--- config.mk ---
export PLATFORM = ihp-sg13g2
export DESIGN_NAME = memwb_skid_stage
export DESIGN_NICKNAME = d
export VERILOG_FILES = /design/src/rtl/memwb_pkg.sv /design/src/rtl/memwb_skid_stage_skid_buf.sv /design/src/rtl/memwb_skid_stage.sv
export SDC_FILE = /design/constraint.sdc
export NUM_CORES = 1
export LEC_CHECK = 0
export BUFFER_PORTS_ARGS = -buffer_cell sg13g2_buf_2
export CORE_ASPECT_RATIO = 0.9
export CORE_MARGIN = 20
export CORE_UTILIZATION = 30
export CTS_CLUSTER_DIAMETER = 60
export CTS_CLUSTER_SIZE = 4
export DETAILED_ROUTE_END_ITERATION = 10
export PLACE_DENSITY = 0.56
export SLEW_MARGIN = 30
export SYNTH_ARGS = -nofsm -noshare
export SYNTH_HDL_FRONTEND = slang
export SYNTH_SLANG_ARGS = --single-unit
--- constraint.sdc ---
create_clock -name clk -period 0.9 [get_ports clk]
set_input_delay 0.045 -clock clk [delete_from_list [all_inputs] [get_ports clk]]
set_output_delay 0.045 -clock clk [all_outputs]
set_load 0.01 [all_outputs]
--- src/rtl/memwb_pkg.sv ---
// Shared types for the MEM/WB skid stage: FSM states, default payload layout
// and the payload width helper.
package memwb_pkg;

    localparam int unsigned MEMWB_DW = 32;
    localparam int unsigned MEMWB_AW = 5;

    typedef enum logic [1:0] {
        EMPTY = 2'd0,
        ONE   = 2'd1,
        FULL  = 2'd2
    } state_t;

    typedef struct packed {
        logic                m2r;
        logic                regwr;
        logic [MEMWB_DW-1:0] memdata;
        logic [MEMWB_DW-1:0] aluout;
        logic [MEMWB_AW-1:0] rd;
    } memwb_payload_t;

    function automatic int unsigned payload_w(input int unsigned dw, input int unsigned aw);
        return 2 + 2 * dw + aw;
    endfunction

endpackage

--- src/rtl/memwb_skid_stage_skid_buf.sv ---
// Generic 2-entry valid/ready skid buffer; in_ready depends on state only.
module skid_buf
    import memwb_pkg::*;
#(
    parameter int unsigned W = 8
) (
    input  logic         clk,
    input  logic         rst,
    input  logic         flush,
    input  logic         in_valid,
    output logic         in_ready,
    input  logic [W-1:0] in_data,
    output logic         out_valid,
    input  logic         out_ready,
    output logic [W-1:0] out_data,
    output logic [1:0]   occupancy
);

    state_t       state, state_next;
    logic [W-1:0] main_q, skid_q, main_next;
    logic         load_main, load_skid;
    logic         push, pop;

    assign in_ready  = (state != FULL);
    assign out_valid = (state != EMPTY);
    assign push      = in_valid & in_ready;
    assign pop       = out_valid & out_ready;
    assign out_data  = main_q;

    always_ff @(posedge clk) begin
        if (rst) begin
            state  <= EMPTY;
            main_q <= '0;
            skid_q <= '0;
        end else begin
            state <= state_next;
            if (load_main) main_q <= main_next;
            if (load_skid) skid_q <= in_data;
        end
    end

    always_comb begin
        state_next = state;
        main_next  = in_data;
        load_main  = 1'b0;
        load_skid  = 1'b0;
        case (state)
            EMPTY: begin
                if (push) begin
                    load_main  = 1'b1;
                    state_next = ONE;
                end
            end
            ONE: begin
                if (push && pop) begin
                    load_main = 1'b1;
                end else if (push) begin
                    load_skid  = 1'b1;
                    state_next = FULL;
                end else if (pop) begin
                    state_next = EMPTY;
                end
            end
            FULL: begin
                if (pop) begin
                    main_next  = skid_q;
                    load_main  = 1'b1;
                    state_next = ONE;
                end
            end
            default: state_next = EMPTY;
        endcase
        // Flush only drops validity; payload registers keep their contents.
        if (flush) begin
            state_next = EMPTY;
            load_main  = 1'b0;
            load_skid  = 1'b0;
        end
    end

    always_comb begin
        case (state)
            ONE:     occupancy = 2'd1;
            FULL:    occupancy = 2'd2;
            default: occupancy = 2'd0;
        endcase
    end

endmodule

--- src/rtl/memwb_skid_stage.sv ---
// MEM/WB pipeline stage with skid buffering, writeback data select and a
// gated register-file write strobe.
module memwb_skid_stage
    import memwb_pkg::*;
#(
    parameter int unsigned DW             = 32,
    parameter int unsigned AW             = 5,
    parameter bit          ZERO_REG_GUARD = 1'b1
) (
    input  logic          clk,
    input  logic          rst,
    input  logic          flush,
    input  logic          in_valid,
    output logic          in_ready,
    input  logic          in_m2r,
    input  logic          in_regwr,
    input  logic [DW-1:0] in_memdata,
    input  logic [DW-1:0] in_aluout,
    input  logic [AW-1:0] in_rd,
    output logic          out_valid,
    input  logic          out_ready,
    output logic          out_m2r,
    output logic          out_regwr,
    output logic [DW-1:0] out_memdata,
    output logic [DW-1:0] out_aluout,
    output logic [AW-1:0] out_rd,
    output logic          wb_we,
    output logic [AW-1:0] wb_addr,
    output logic [DW-1:0] wb_data,
    output logic [1:0]    occupancy
);

    localparam int unsigned PW = payload_w(DW, AW);

    typedef struct packed {
        logic          m2r;
        logic          regwr;
        logic [DW-1:0] memdata;
        logic [DW-1:0] aluout;
        logic [AW-1:0] rd;
    } payload_t;

    payload_t in_payload, out_payload;
    logic     rd_ok;

    assign in_payload = '{m2r: in_m2r, regwr: in_regwr, memdata: in_memdata,
                          aluout: in_aluout, rd: in_rd};

    skid_buf #(
        .W (PW)
    ) u_skid (
        .clk       (clk),
        .rst       (rst),
        .flush     (flush),
        .in_valid  (in_valid),
        .in_ready  (in_ready),
        .in_data   (in_payload),
        .out_valid (out_valid),
        .out_ready (out_ready),
        .out_data  (out_payload),
        .occupancy (occupancy)
    );

    assign out_m2r     = out_payload.m2r;
    assign out_regwr   = out_payload.regwr;
    assign out_memdata = out_payload.memdata;
    assign out_aluout  = out_payload.aluout;
    assign out_rd      = out_payload.rd;

    assign rd_ok   = !ZERO_REG_GUARD || (out_payload.rd != '0);
    assign wb_we   = out_valid & out_ready & out_payload.regwr & rd_ok;
    assign wb_addr = out_payload.rd;
    assign wb_data = out_payload.m2r ? out_payload.memdata : out_payload.aluout;

endmodule

--- ihp-sg13g2_excerpts/config.mk ---
# Some lines of ihp-sg13g2/config.mk
# The design's config.mk overrides what is set with ?=.
export DONT_USE_CELLS += \
sg13g2_lgcp_1 \
sg13g2_sighold \
sg13g2_slgcp_1 \
sg13g2_dfrbp_2
export MIN_ROUTING_LAYER    ?= Metal2
export MAX_ROUTING_LAYER    ?= Metal5
--- ihp-sg13g2_excerpts/tech.lef ---
# Some lines of ihp-sg13g2/lef/sg13g2_tech.lef
LAYER Metal1
  TYPE ROUTING ;
  DIRECTION HORIZONTAL ;
  PITCH 0.42 ;
  WIDTH 0.16 ;
END Metal1
LAYER Metal2
  TYPE ROUTING ;
  DIRECTION VERTICAL ;
  PITCH 0.48 ;
  WIDTH 0.20 ;
END Metal2
LAYER Metal3
  TYPE ROUTING ;
  DIRECTION HORIZONTAL ;
  PITCH 0.42 ;
  WIDTH 0.20 ;
END Metal3
LAYER Metal4
  TYPE ROUTING ;
  DIRECTION VERTICAL ;
  PITCH 0.48 ;
  WIDTH 0.20 ;
END Metal4
LAYER Metal5
  TYPE ROUTING ;
  DIRECTION HORIZONTAL ;
  PITCH 0.42 ;
  WIDTH 0.20 ;
END Metal5
# Some lines of ihp-sg13g2/lef/sg13g2_stdcell.lef
SITE CoreSite
  CLASS CORE ;
  SIZE 0.48 BY 3.78 ;
END CoreSite
--- ihp-sg13g2_excerpts/setRC.tcl ---
# Some lines of ihp-sg13g2/setRC.tcl
# Resistance in kohm and capacitance in pF, per um of wire. Final timing uses extracted values instead.
set_layer_rc -layer Metal2 -resistance 2.53519E-03 -capacitance 1.69121E-04
set_layer_rc -layer Metal3 -resistance 1.54329E-03 -capacitance 1.82832E-04
set_layer_rc -layer Metal4 -resistance 6.31424E-04 -capacitance 1.66454E-04
set_layer_rc -layer Metal5 -resistance 6.84051E-04 -capacitance 8.57431E-05
set_wire_rc -signal -resistance 2.07259E-03 -capacitance 1.73072E-04
set_wire_rc -clock -resistance 2.48603E-03 -capacitance 1.44812E-04
--- ihp-sg13g2_excerpts/cells.lib ---
/* Excerpt of the cell library that the flow read, with its values unchanged. It holds, for a
   selection of cell families, the type with the most total area after synthesis. Some cells of the
   worst setup path after layout are included. Delay tables are given for some arcs of that path,
   cut to the rows and columns near its slews and loads. Where several tables fit an arc's edges,
   the slowest sets its delay; tables that set no delay on this path are left out. The other tables
   are samples, cut to their first index points. Other cells, attributes and tables are omitted. */
/* ihp-sg13g2/lib/sg13g2_stdcell_typ_1p20V_25C.lib */
library (sg13g2_stdcell_typ_1p20V_25C) {
  delay_model : table_lookup;
  capacitive_load_unit (1,pf);
  leakage_power_unit : "1pW";
  time_unit : "1ns";
  voltage_unit : "1V";
  nom_temperature : 25;
  nom_voltage : 1.2;
  operating_conditions (sg13g2_stdcell_typ_1p20V_25C) {
    process : 1;
    temperature : 25;
    voltage : 1.2;
  }
  power_lut_template (POWER_7x7ds1) {
    variable_1 : input_transition_time;
    variable_2 : total_output_net_capacitance;
  }
  lu_table_template (TIMING_DELAY_7x7ds1) {
    variable_1 : input_net_transition;
    variable_2 : total_output_net_capacitance;
  }
  power_lut_template (passive_POWER_7x1ds1) {
    variable_1 : input_transition_time;
  }
  cell (sg13g2_a21oi_2) {
    area : 14.5152;
    pin (Y) {
      direction : "output";
      function : "!((A1*A2)+B1)";
      timing () {
        related_pin : "B1";
        timing_sense : negative_unate;
        timing_type : combinational;
        when : "(A1 * !A2)";
        cell_rise (TIMING_DELAY_7x7ds1) {
          index_1 ("0.0186, 0.0966");
          index_2 ("0.001, 0.0468");
          values ( \
            "0.0401992, 0.177198", \
            "0.0660543, 0.212434" \
          );
        }
      }
    }
    pin (A1) {
      direction : "input";
      capacitance : 0.00581304;
    }
    pin (A2) {
      direction : "input";
      capacitance : 0.00608028;
    }
    pin (B1) {
      direction : "input";
      capacitance : 0.00564011;
    }
  }
  cell (sg13g2_a221oi_1) {
    area : 14.5152;
    cell_leakage_power : 157.856;
    pin (Y) {
      direction : "output";
      function : "!((A1*A2)+(B1*B2)+C1)";
    }
    pin (A1) {
      direction : "input";
      capacitance : 0.00296655;
    }
    pin (A2) {
      direction : "input";
      capacitance : 0.00300247;
    }
    pin (B1) {
      direction : "input";
      capacitance : 0.00292453;
    }
    pin (B2) {
      direction : "input";
      capacitance : 0.00302059;
    }
    pin (C1) {
      direction : "input";
      capacitance : 0.0028559;
    }
  }
  cell (sg13g2_and2_1) {
    area : 9.072;
    cell_leakage_power : 137.61;
    pin (X) {
      direction : "output";
      function : "(A*B)";
    }
    pin (A) {
      direction : "input";
      capacitance : 0.00254256;
    }
    pin (B) {
      direction : "input";
      capacitance : 0.00253612;
    }
  }
  cell (sg13g2_buf_2) {
    area : 9.072;
    pin (X) {
      direction : "output";
      function : "A";
      timing () {
        related_pin : "A";
        timing_sense : positive_unate;
        timing_type : combinational;
        cell_fall (TIMING_DELAY_7x7ds1) {
          index_1 ("0.0186, 0.0966, 0.174");
          index_2 ("0.001, 0.0468");
          values ( \
            "0.0610477, 0.122568", \
            "0.0973287, 0.160149", \
            "0.121182, 0.185907" \
          );
        }
      }
    }
    pin (A) {
      direction : "input";
      capacitance : 0.00261926;
    }
  }
  cell (sg13g2_dfrbpq_1) {
    area : 48.9888;
    cell_leakage_power : 510.516;
    pin (Q) {
      direction : "output";
      function : "IQ";
    }
    pin (CLK) {
      direction : "input";
      capacitance : 0.00276968;
      internal_power () {
        rise_power (passive_POWER_7x1ds1) {
          index_1 ("0.0186, 0.0966, 0.174");
          values ( \
            "0.0110468, 0.0106605, 0.0106869" \
          );
        }
      }
    }
    pin (D) {
      direction : "input";
      capacitance : 0.00141962;
    }
    pin (RESET_B) {
      direction : "input";
      capacitance : 0.00508666;
    }
    ff (IQ,IQN) {
      clear : "RESET_B'";
      clocked_on : "CLK";
      next_state : "D";
    }
  }
  cell (sg13g2_dfrbpq_2) {
    area : 50.8032;
    pin (Q) {
      direction : "output";
      function : "IQ";
      timing () {
        related_pin : "CLK";
        timing_sense : non_unate;
        timing_type : rising_edge;
        cell_rise (TIMING_DELAY_7x7ds1) {
          index_1 ("0.0186, 0.0966");
          index_2 ("0.001, 0.0468, 0.078");
          values ( \
            "0.167479, 0.239245, 0.282804", \
            "0.205028, 0.276785, 0.320311" \
          );
        }
      }
    }
    pin (CLK) {
      direction : "input";
      capacitance : 0.00277906;
    }
    pin (D) {
      direction : "input";
      capacitance : 0.00142328;
    }
    pin (RESET_B) {
      direction : "input";
      capacitance : 0.00513072;
    }
    ff (IQ,IQN) {
      clear : "RESET_B'";
      clocked_on : "CLK";
      next_state : "D";
    }
  }
  cell (sg13g2_inv_4) {
    area : 10.8864;
    pin (Y) {
      direction : "output";
      function : "!(A)";
      timing () {
        related_pin : "A";
        timing_sense : negative_unate;
        timing_type : combinational;
        cell_fall (TIMING_DELAY_7x7ds1) {
          index_1 ("0.0186, 0.0966");
          index_2 ("0.001, 0.0936");
          values ( \
            "0.0162646, 0.0721143", \
            "0.0319803, 0.117677" \
          );
        }
      }
    }
    pin (A) {
      direction : "input";
      capacitance : 0.0112211;
    }
  }
  cell (sg13g2_nand2_1) {
    area : 7.2576;
    cell_leakage_power : 81.2456;
    pin (Y) {
      direction : "output";
      function : "!(A*B)";
      internal_power () {
        related_pin : "B";
        rise_power (POWER_7x7ds1) {
          index_1 ("0.0186, 0.0966, 0.174");
          index_2 ("0.001, 0.0234, 0.039");
          values ( \
            "0.00191815, 0.00206323, 0.00203896", \
            "0.00176814, 0.00192937, 0.00193448", \
            "0.00188254, 0.00186873, 0.00190522" \
          );
        }
      }
    }
    pin (A) {
      direction : "input";
      capacitance : 0.00288593;
    }
    pin (B) {
      direction : "input";
      capacitance : 0.00297812;
    }
  }
  cell (sg13g2_nand2_2) {
    area : 10.8864;
    pin (Y) {
      direction : "output";
      function : "!(A*B)";
      timing () {
        related_pin : "A";
        timing_sense : negative_unate;
        timing_type : combinational;
        cell_rise (TIMING_DELAY_7x7ds1) {
          index_1 ("0.0186, 0.0966");
          index_2 ("0.001, 0.0468, 0.078");
          values ( \
            "0.0204448, 0.0866931, 0.130066", \
            "0.0389719, 0.129352, 0.17423" \
          );
        }
      }
    }
    pin (A) {
      direction : "input";
      capacitance : 0.00559162;
    }
    pin (B) {
      direction : "input";
      capacitance : 0.00571313;
    }
  }
  cell (sg13g2_nand3_1) {
    area : 9.072;
    pin (Y) {
      direction : "output";
      function : "!(A*B*C)";
      timing () {
        related_pin : "B";
        timing_sense : negative_unate;
        timing_type : combinational;
        cell_fall (TIMING_DELAY_7x7ds1) {
          index_1 ("0.0186, 0.0966");
          index_2 ("0.001, 0.0234");
          values ( \
            "0.0533148, 0.188643", \
            "0.0793009, 0.223065" \
          );
        }
      }
    }
    pin (A) {
      direction : "input";
      capacitance : 0.00287977;
    }
    pin (B) {
      direction : "input";
      capacitance : 0.00300949;
    }
    pin (C) {
      direction : "input";
      capacitance : 0.00297917;
    }
  }
}
# Use of the excerpt's cells after synthesis
# synth_cells_by_type
lib_cell	count	area_um2
dfrbpq_1	144	7054.4
nand2_1	145	1052.4
a221oi_1	71	1030.6
a21oi_2	70	1016.1
and2_1	71	644.1
buf_2	23	208.7
inv_4	1	10.9
nand3_1	1	9.1
other types (21)	262	3126.2
total	788	14152.3

# Worst setup path after layout, arc by arc
# With extracted wires. A load is pins plus wire; the timer also models wire resistance, so a delay can differ from the table's value at that load.
# layout_launch
path_kind	reg2out
launch_clock_arrival_ns	0.3657
# layout_arcs
lib_cell	arc	edges	wire_delay_in_ns	input_transition_ns	load_cap_pF	cell_delay_ns
dfrbpq_2	CLK->Q	rise->rise	0.0000	0.0248	0.0221	0.2034
inv_4	A->Y	rise->fall	0.0003	0.0568	0.0121	0.0324
buf_8	A->X	fall->fall	0.0000	0.0213	0.0143	0.0690
nand2_2	A->Y	fall->rise	0.0002	0.0210	0.0101	0.0342
nand3_1	B->Y	rise->fall	0.0001	0.0367	0.0135	0.1359
buf_2	A->X	fall->fall	0.0003	0.1374	0.0188	0.1346
a21oi_2	B1->Y	fall->rise	0.0006	0.0439	0.0039	0.0575
buf_2	A->X	rise->rise	0.0000	0.0460	0.0146	0.0901
# layout_capture
arrival_ns	1.1245
required_time_ns	0.8550
path_slack_ns	-0.2695

==> metrics.txt <==
WL Metal4=309 um; Top Layer Used=Metal5; commonest non-fill, non-tap cell in the layout=buf_2; pins over their fanout limit=1; DR pass1 iterations=4; Worst Setup Start Kind=flop; Hold WS=0.0490 ns; total gr overflow=0; PD cells=808 nW/um2; Row Count=53; leakage=1640 nW; post-route cell area=23100 um2; ranking of synthesized cells by area=dfrbpq_1, nand2_1, a221oi_1, a21oi_2, a21oi_1; syn_area_per_cell=18.0 um2; Top Ports=189; Min-Delay Path Class=in2reg; HPWL after detailed placement=27800 um; slowest CP cell=dfrbpq_2; vias in the first global route=8040; Yosys cell types=29; DR vias=7182; fin. max-slew vios=0; #FFs+latches synth=144; wire length on Metal3=16500 um; worst path cell trace=inv_4 > buf_8 > nand2_2 > nand3_1 > buf_2 > a21oi_2 > buf_2; final hold vios=0; CTS tree=done; average wire per standard cell=27.3 um; Clock Tree Buf Depth=3; Routed Antenna Nets=0; Worst Skew=0.00566 ns; Placed Area=17900 um2; Final Cycle Share=130%; pin count of the biggest net entering global routing=17; critical path data required time=0.85 ns; Die X-Extent=269 um; Worst-Skew Late Latency=0.37 ns; level count of the clock H-tree=5; DRT Metal2 WL=20400 um; cell mode on critical path=buf_2; post-synthesis sequential area ratio=49.8%; pre-CTS setup slack=-0.317 ns; Synth warnings=1; Max IR drop VDD=12700 uV; share of cells above drive strength 1=46.8%; Starting Density=30.9%; clk sink count=144; status=finished with violations; synthesized area=14200 um2; Starting DRT DRC Count=301; vias per cell=5.27; top cell type's share of synthesized area=49.8%; CP arrival=1.12 ns; critical-path maximum fanout=4; ANT cells=0; drc violations=0; Critical Path Sink Type=primary output; Clock Tree Root=buf_8; Tot GR Track Use=7.32%; WL final=37200 um; area growth from synthesis to layout=63.1%; Die ar.=66200 um2; RSZ-0062 raised after global routing=yes; synthesized instance count=788; Slew headroom=88.9%; Yosys top cell by area=dfrbpq_1; min cycle time layout=1.17 ns; most frequent cells in the layout=buf_2, tiehi, dfrbpq_1; TritonCTS Buffers=49; IO Port Bufs=188; Final Setup Violations=180; worst setup margin=-0.270 ns; fmax=855 MHz; Least-Margin Pin Slew=0.279 ns; layout net count=1426; Die Ht=246 um; crit path kind=reg2out; core region area=45800 um2; initial antenna violation count=0; Max Cap Viol=0; failing checks=fanout limit, setup timing; CP max stage delay=0.20 ns; RePlAce Congestion=0.551; clock edge transition at the registers on the reported setup and hold paths=0.02 ns; Tap Count=0; first-pass GRT wire length=56900 um
cells in the mapped netlist:
cell type / instances
nor2_1: 73
nand3_1: 1
and2_2: 1
nor3_1: 1
or2_1: 1
buf_4: 11
buf_8: 16
mux2_1: 32
dfrbpq_1: 144
a21oi_2: 70
buf_2: 23
nor2b_1: 3
a21oi_1: 74
tiehi: 1
a22oi_1: 1
inv_4: 1
o21ai_1: 1
nor4_1: 2
nor2b_2: 1
a21o_1: 1
inv_1: 4
nand3b_1: 2
buf_16: 9
nand2b_1: 2
buf_1: 25
nor4_2: 1
nand2_1: 145
a221oi_1: 71
and2_1: 71
path summary, 6_finish.rpt:
kind / slack [ns] / from / depth (start not counted) / endpoint
hold / removal: 0.05 / in_valid / 5 / u_skid.state[1]
hold reg to reg: 0.30 / u_skid.skid_q[26] / 2 / u_skid.skid_q[26]
setup / recovery: -0.27 / u_skid.state[1] / 7 / wb_we
setup reg to reg: -0.26 / u_skid.state[1] / 9 / u_skid.out_data[40]
sequential cells by signal, indices dropped and copies added, names as in the netlist:
signal / flops
u_skid.skid_q: 71
u_skid.state: 2
u_skid.out_data: 71
metrics by stage:
| step | setup TNS [ns] | power, mW | utilization [%] | cells |
|---|---|---|---|---|
| CTS | -33.13 | 18.7 | 49.9 | 1360 |
| global route | -46.94 | 19.2 | 50.4 | 1364 |
| global placement | -30.66 | 10.6 | 39.0 | 1185 |
| finish | -34.63 | 18.6 | 50.4 | 1364 |
| detailed placement | -32.27 | 10.6 | 39.0 | 1185 |
| floorplan | -10.75 | 9.88 | - | 931 |
power breakdown:
group | switching, mW | internal [mW]
Sequential | 0.139 | 8.97
Combinational | 0.812 | 1.01
Clock | 2.40 | 5.32
Total | 3.35 | 15.3
worst max-delay path: cells and delay by family (launching register included):
family,cells,cell delay [ns]
AND/OR/NAND/NOR,2,0.17
flip-flops,1,0.20
AO/OA/AOI/OAI,1,0.06
buffers and inverters,4,0.32
repair_timing:
| item | 4_1_cts | 5_1_grt |
|---|---|---|
| setup buffers | 44 | 8 |
| endpoints found under the hold margin | 144 | 0 |
| gates cloned | 0 | 0 |
| pin swaps | 60 | 9 |
| hold buffers | 75 | 0 |
| setup endpoints to repair | 180 | 180 |
| resized for setup | 230 | 27 |
kinds of logic after synthesis:
family                 count (synthesis)  synth area share (%)
buffers and inverters                 89                  9.67
flip-flops                           144                  49.8
AND/OR/NAND/NOR                      304                  16.9
multiplexers                          32                  4.10
other                                  1                0.0513
AO/OA/AOI/OAI                        218                  19.4
cell type report:
class / count / area, um2
Clock buffer: 49 / 1500
Clock inverter: 16 / 87.1
Fill cell: 2589 / 22700
Inverter: 5 / 39.9
Multi-Input combinational cell: 554 / 6510
Sequential cell: 144 / 7060
Tie cell: 144 / 1050
Timing Repair Buffer: 452 / 6830
per-layer routing:
metal	track usage (%)	up-vias
Metal1	-	3859
Metal2	18.0	3268
Metal3	11.9	53
Metal4	0	2
Metal5	0	-
No activity file was read; power rests on OpenSTA's default activity.
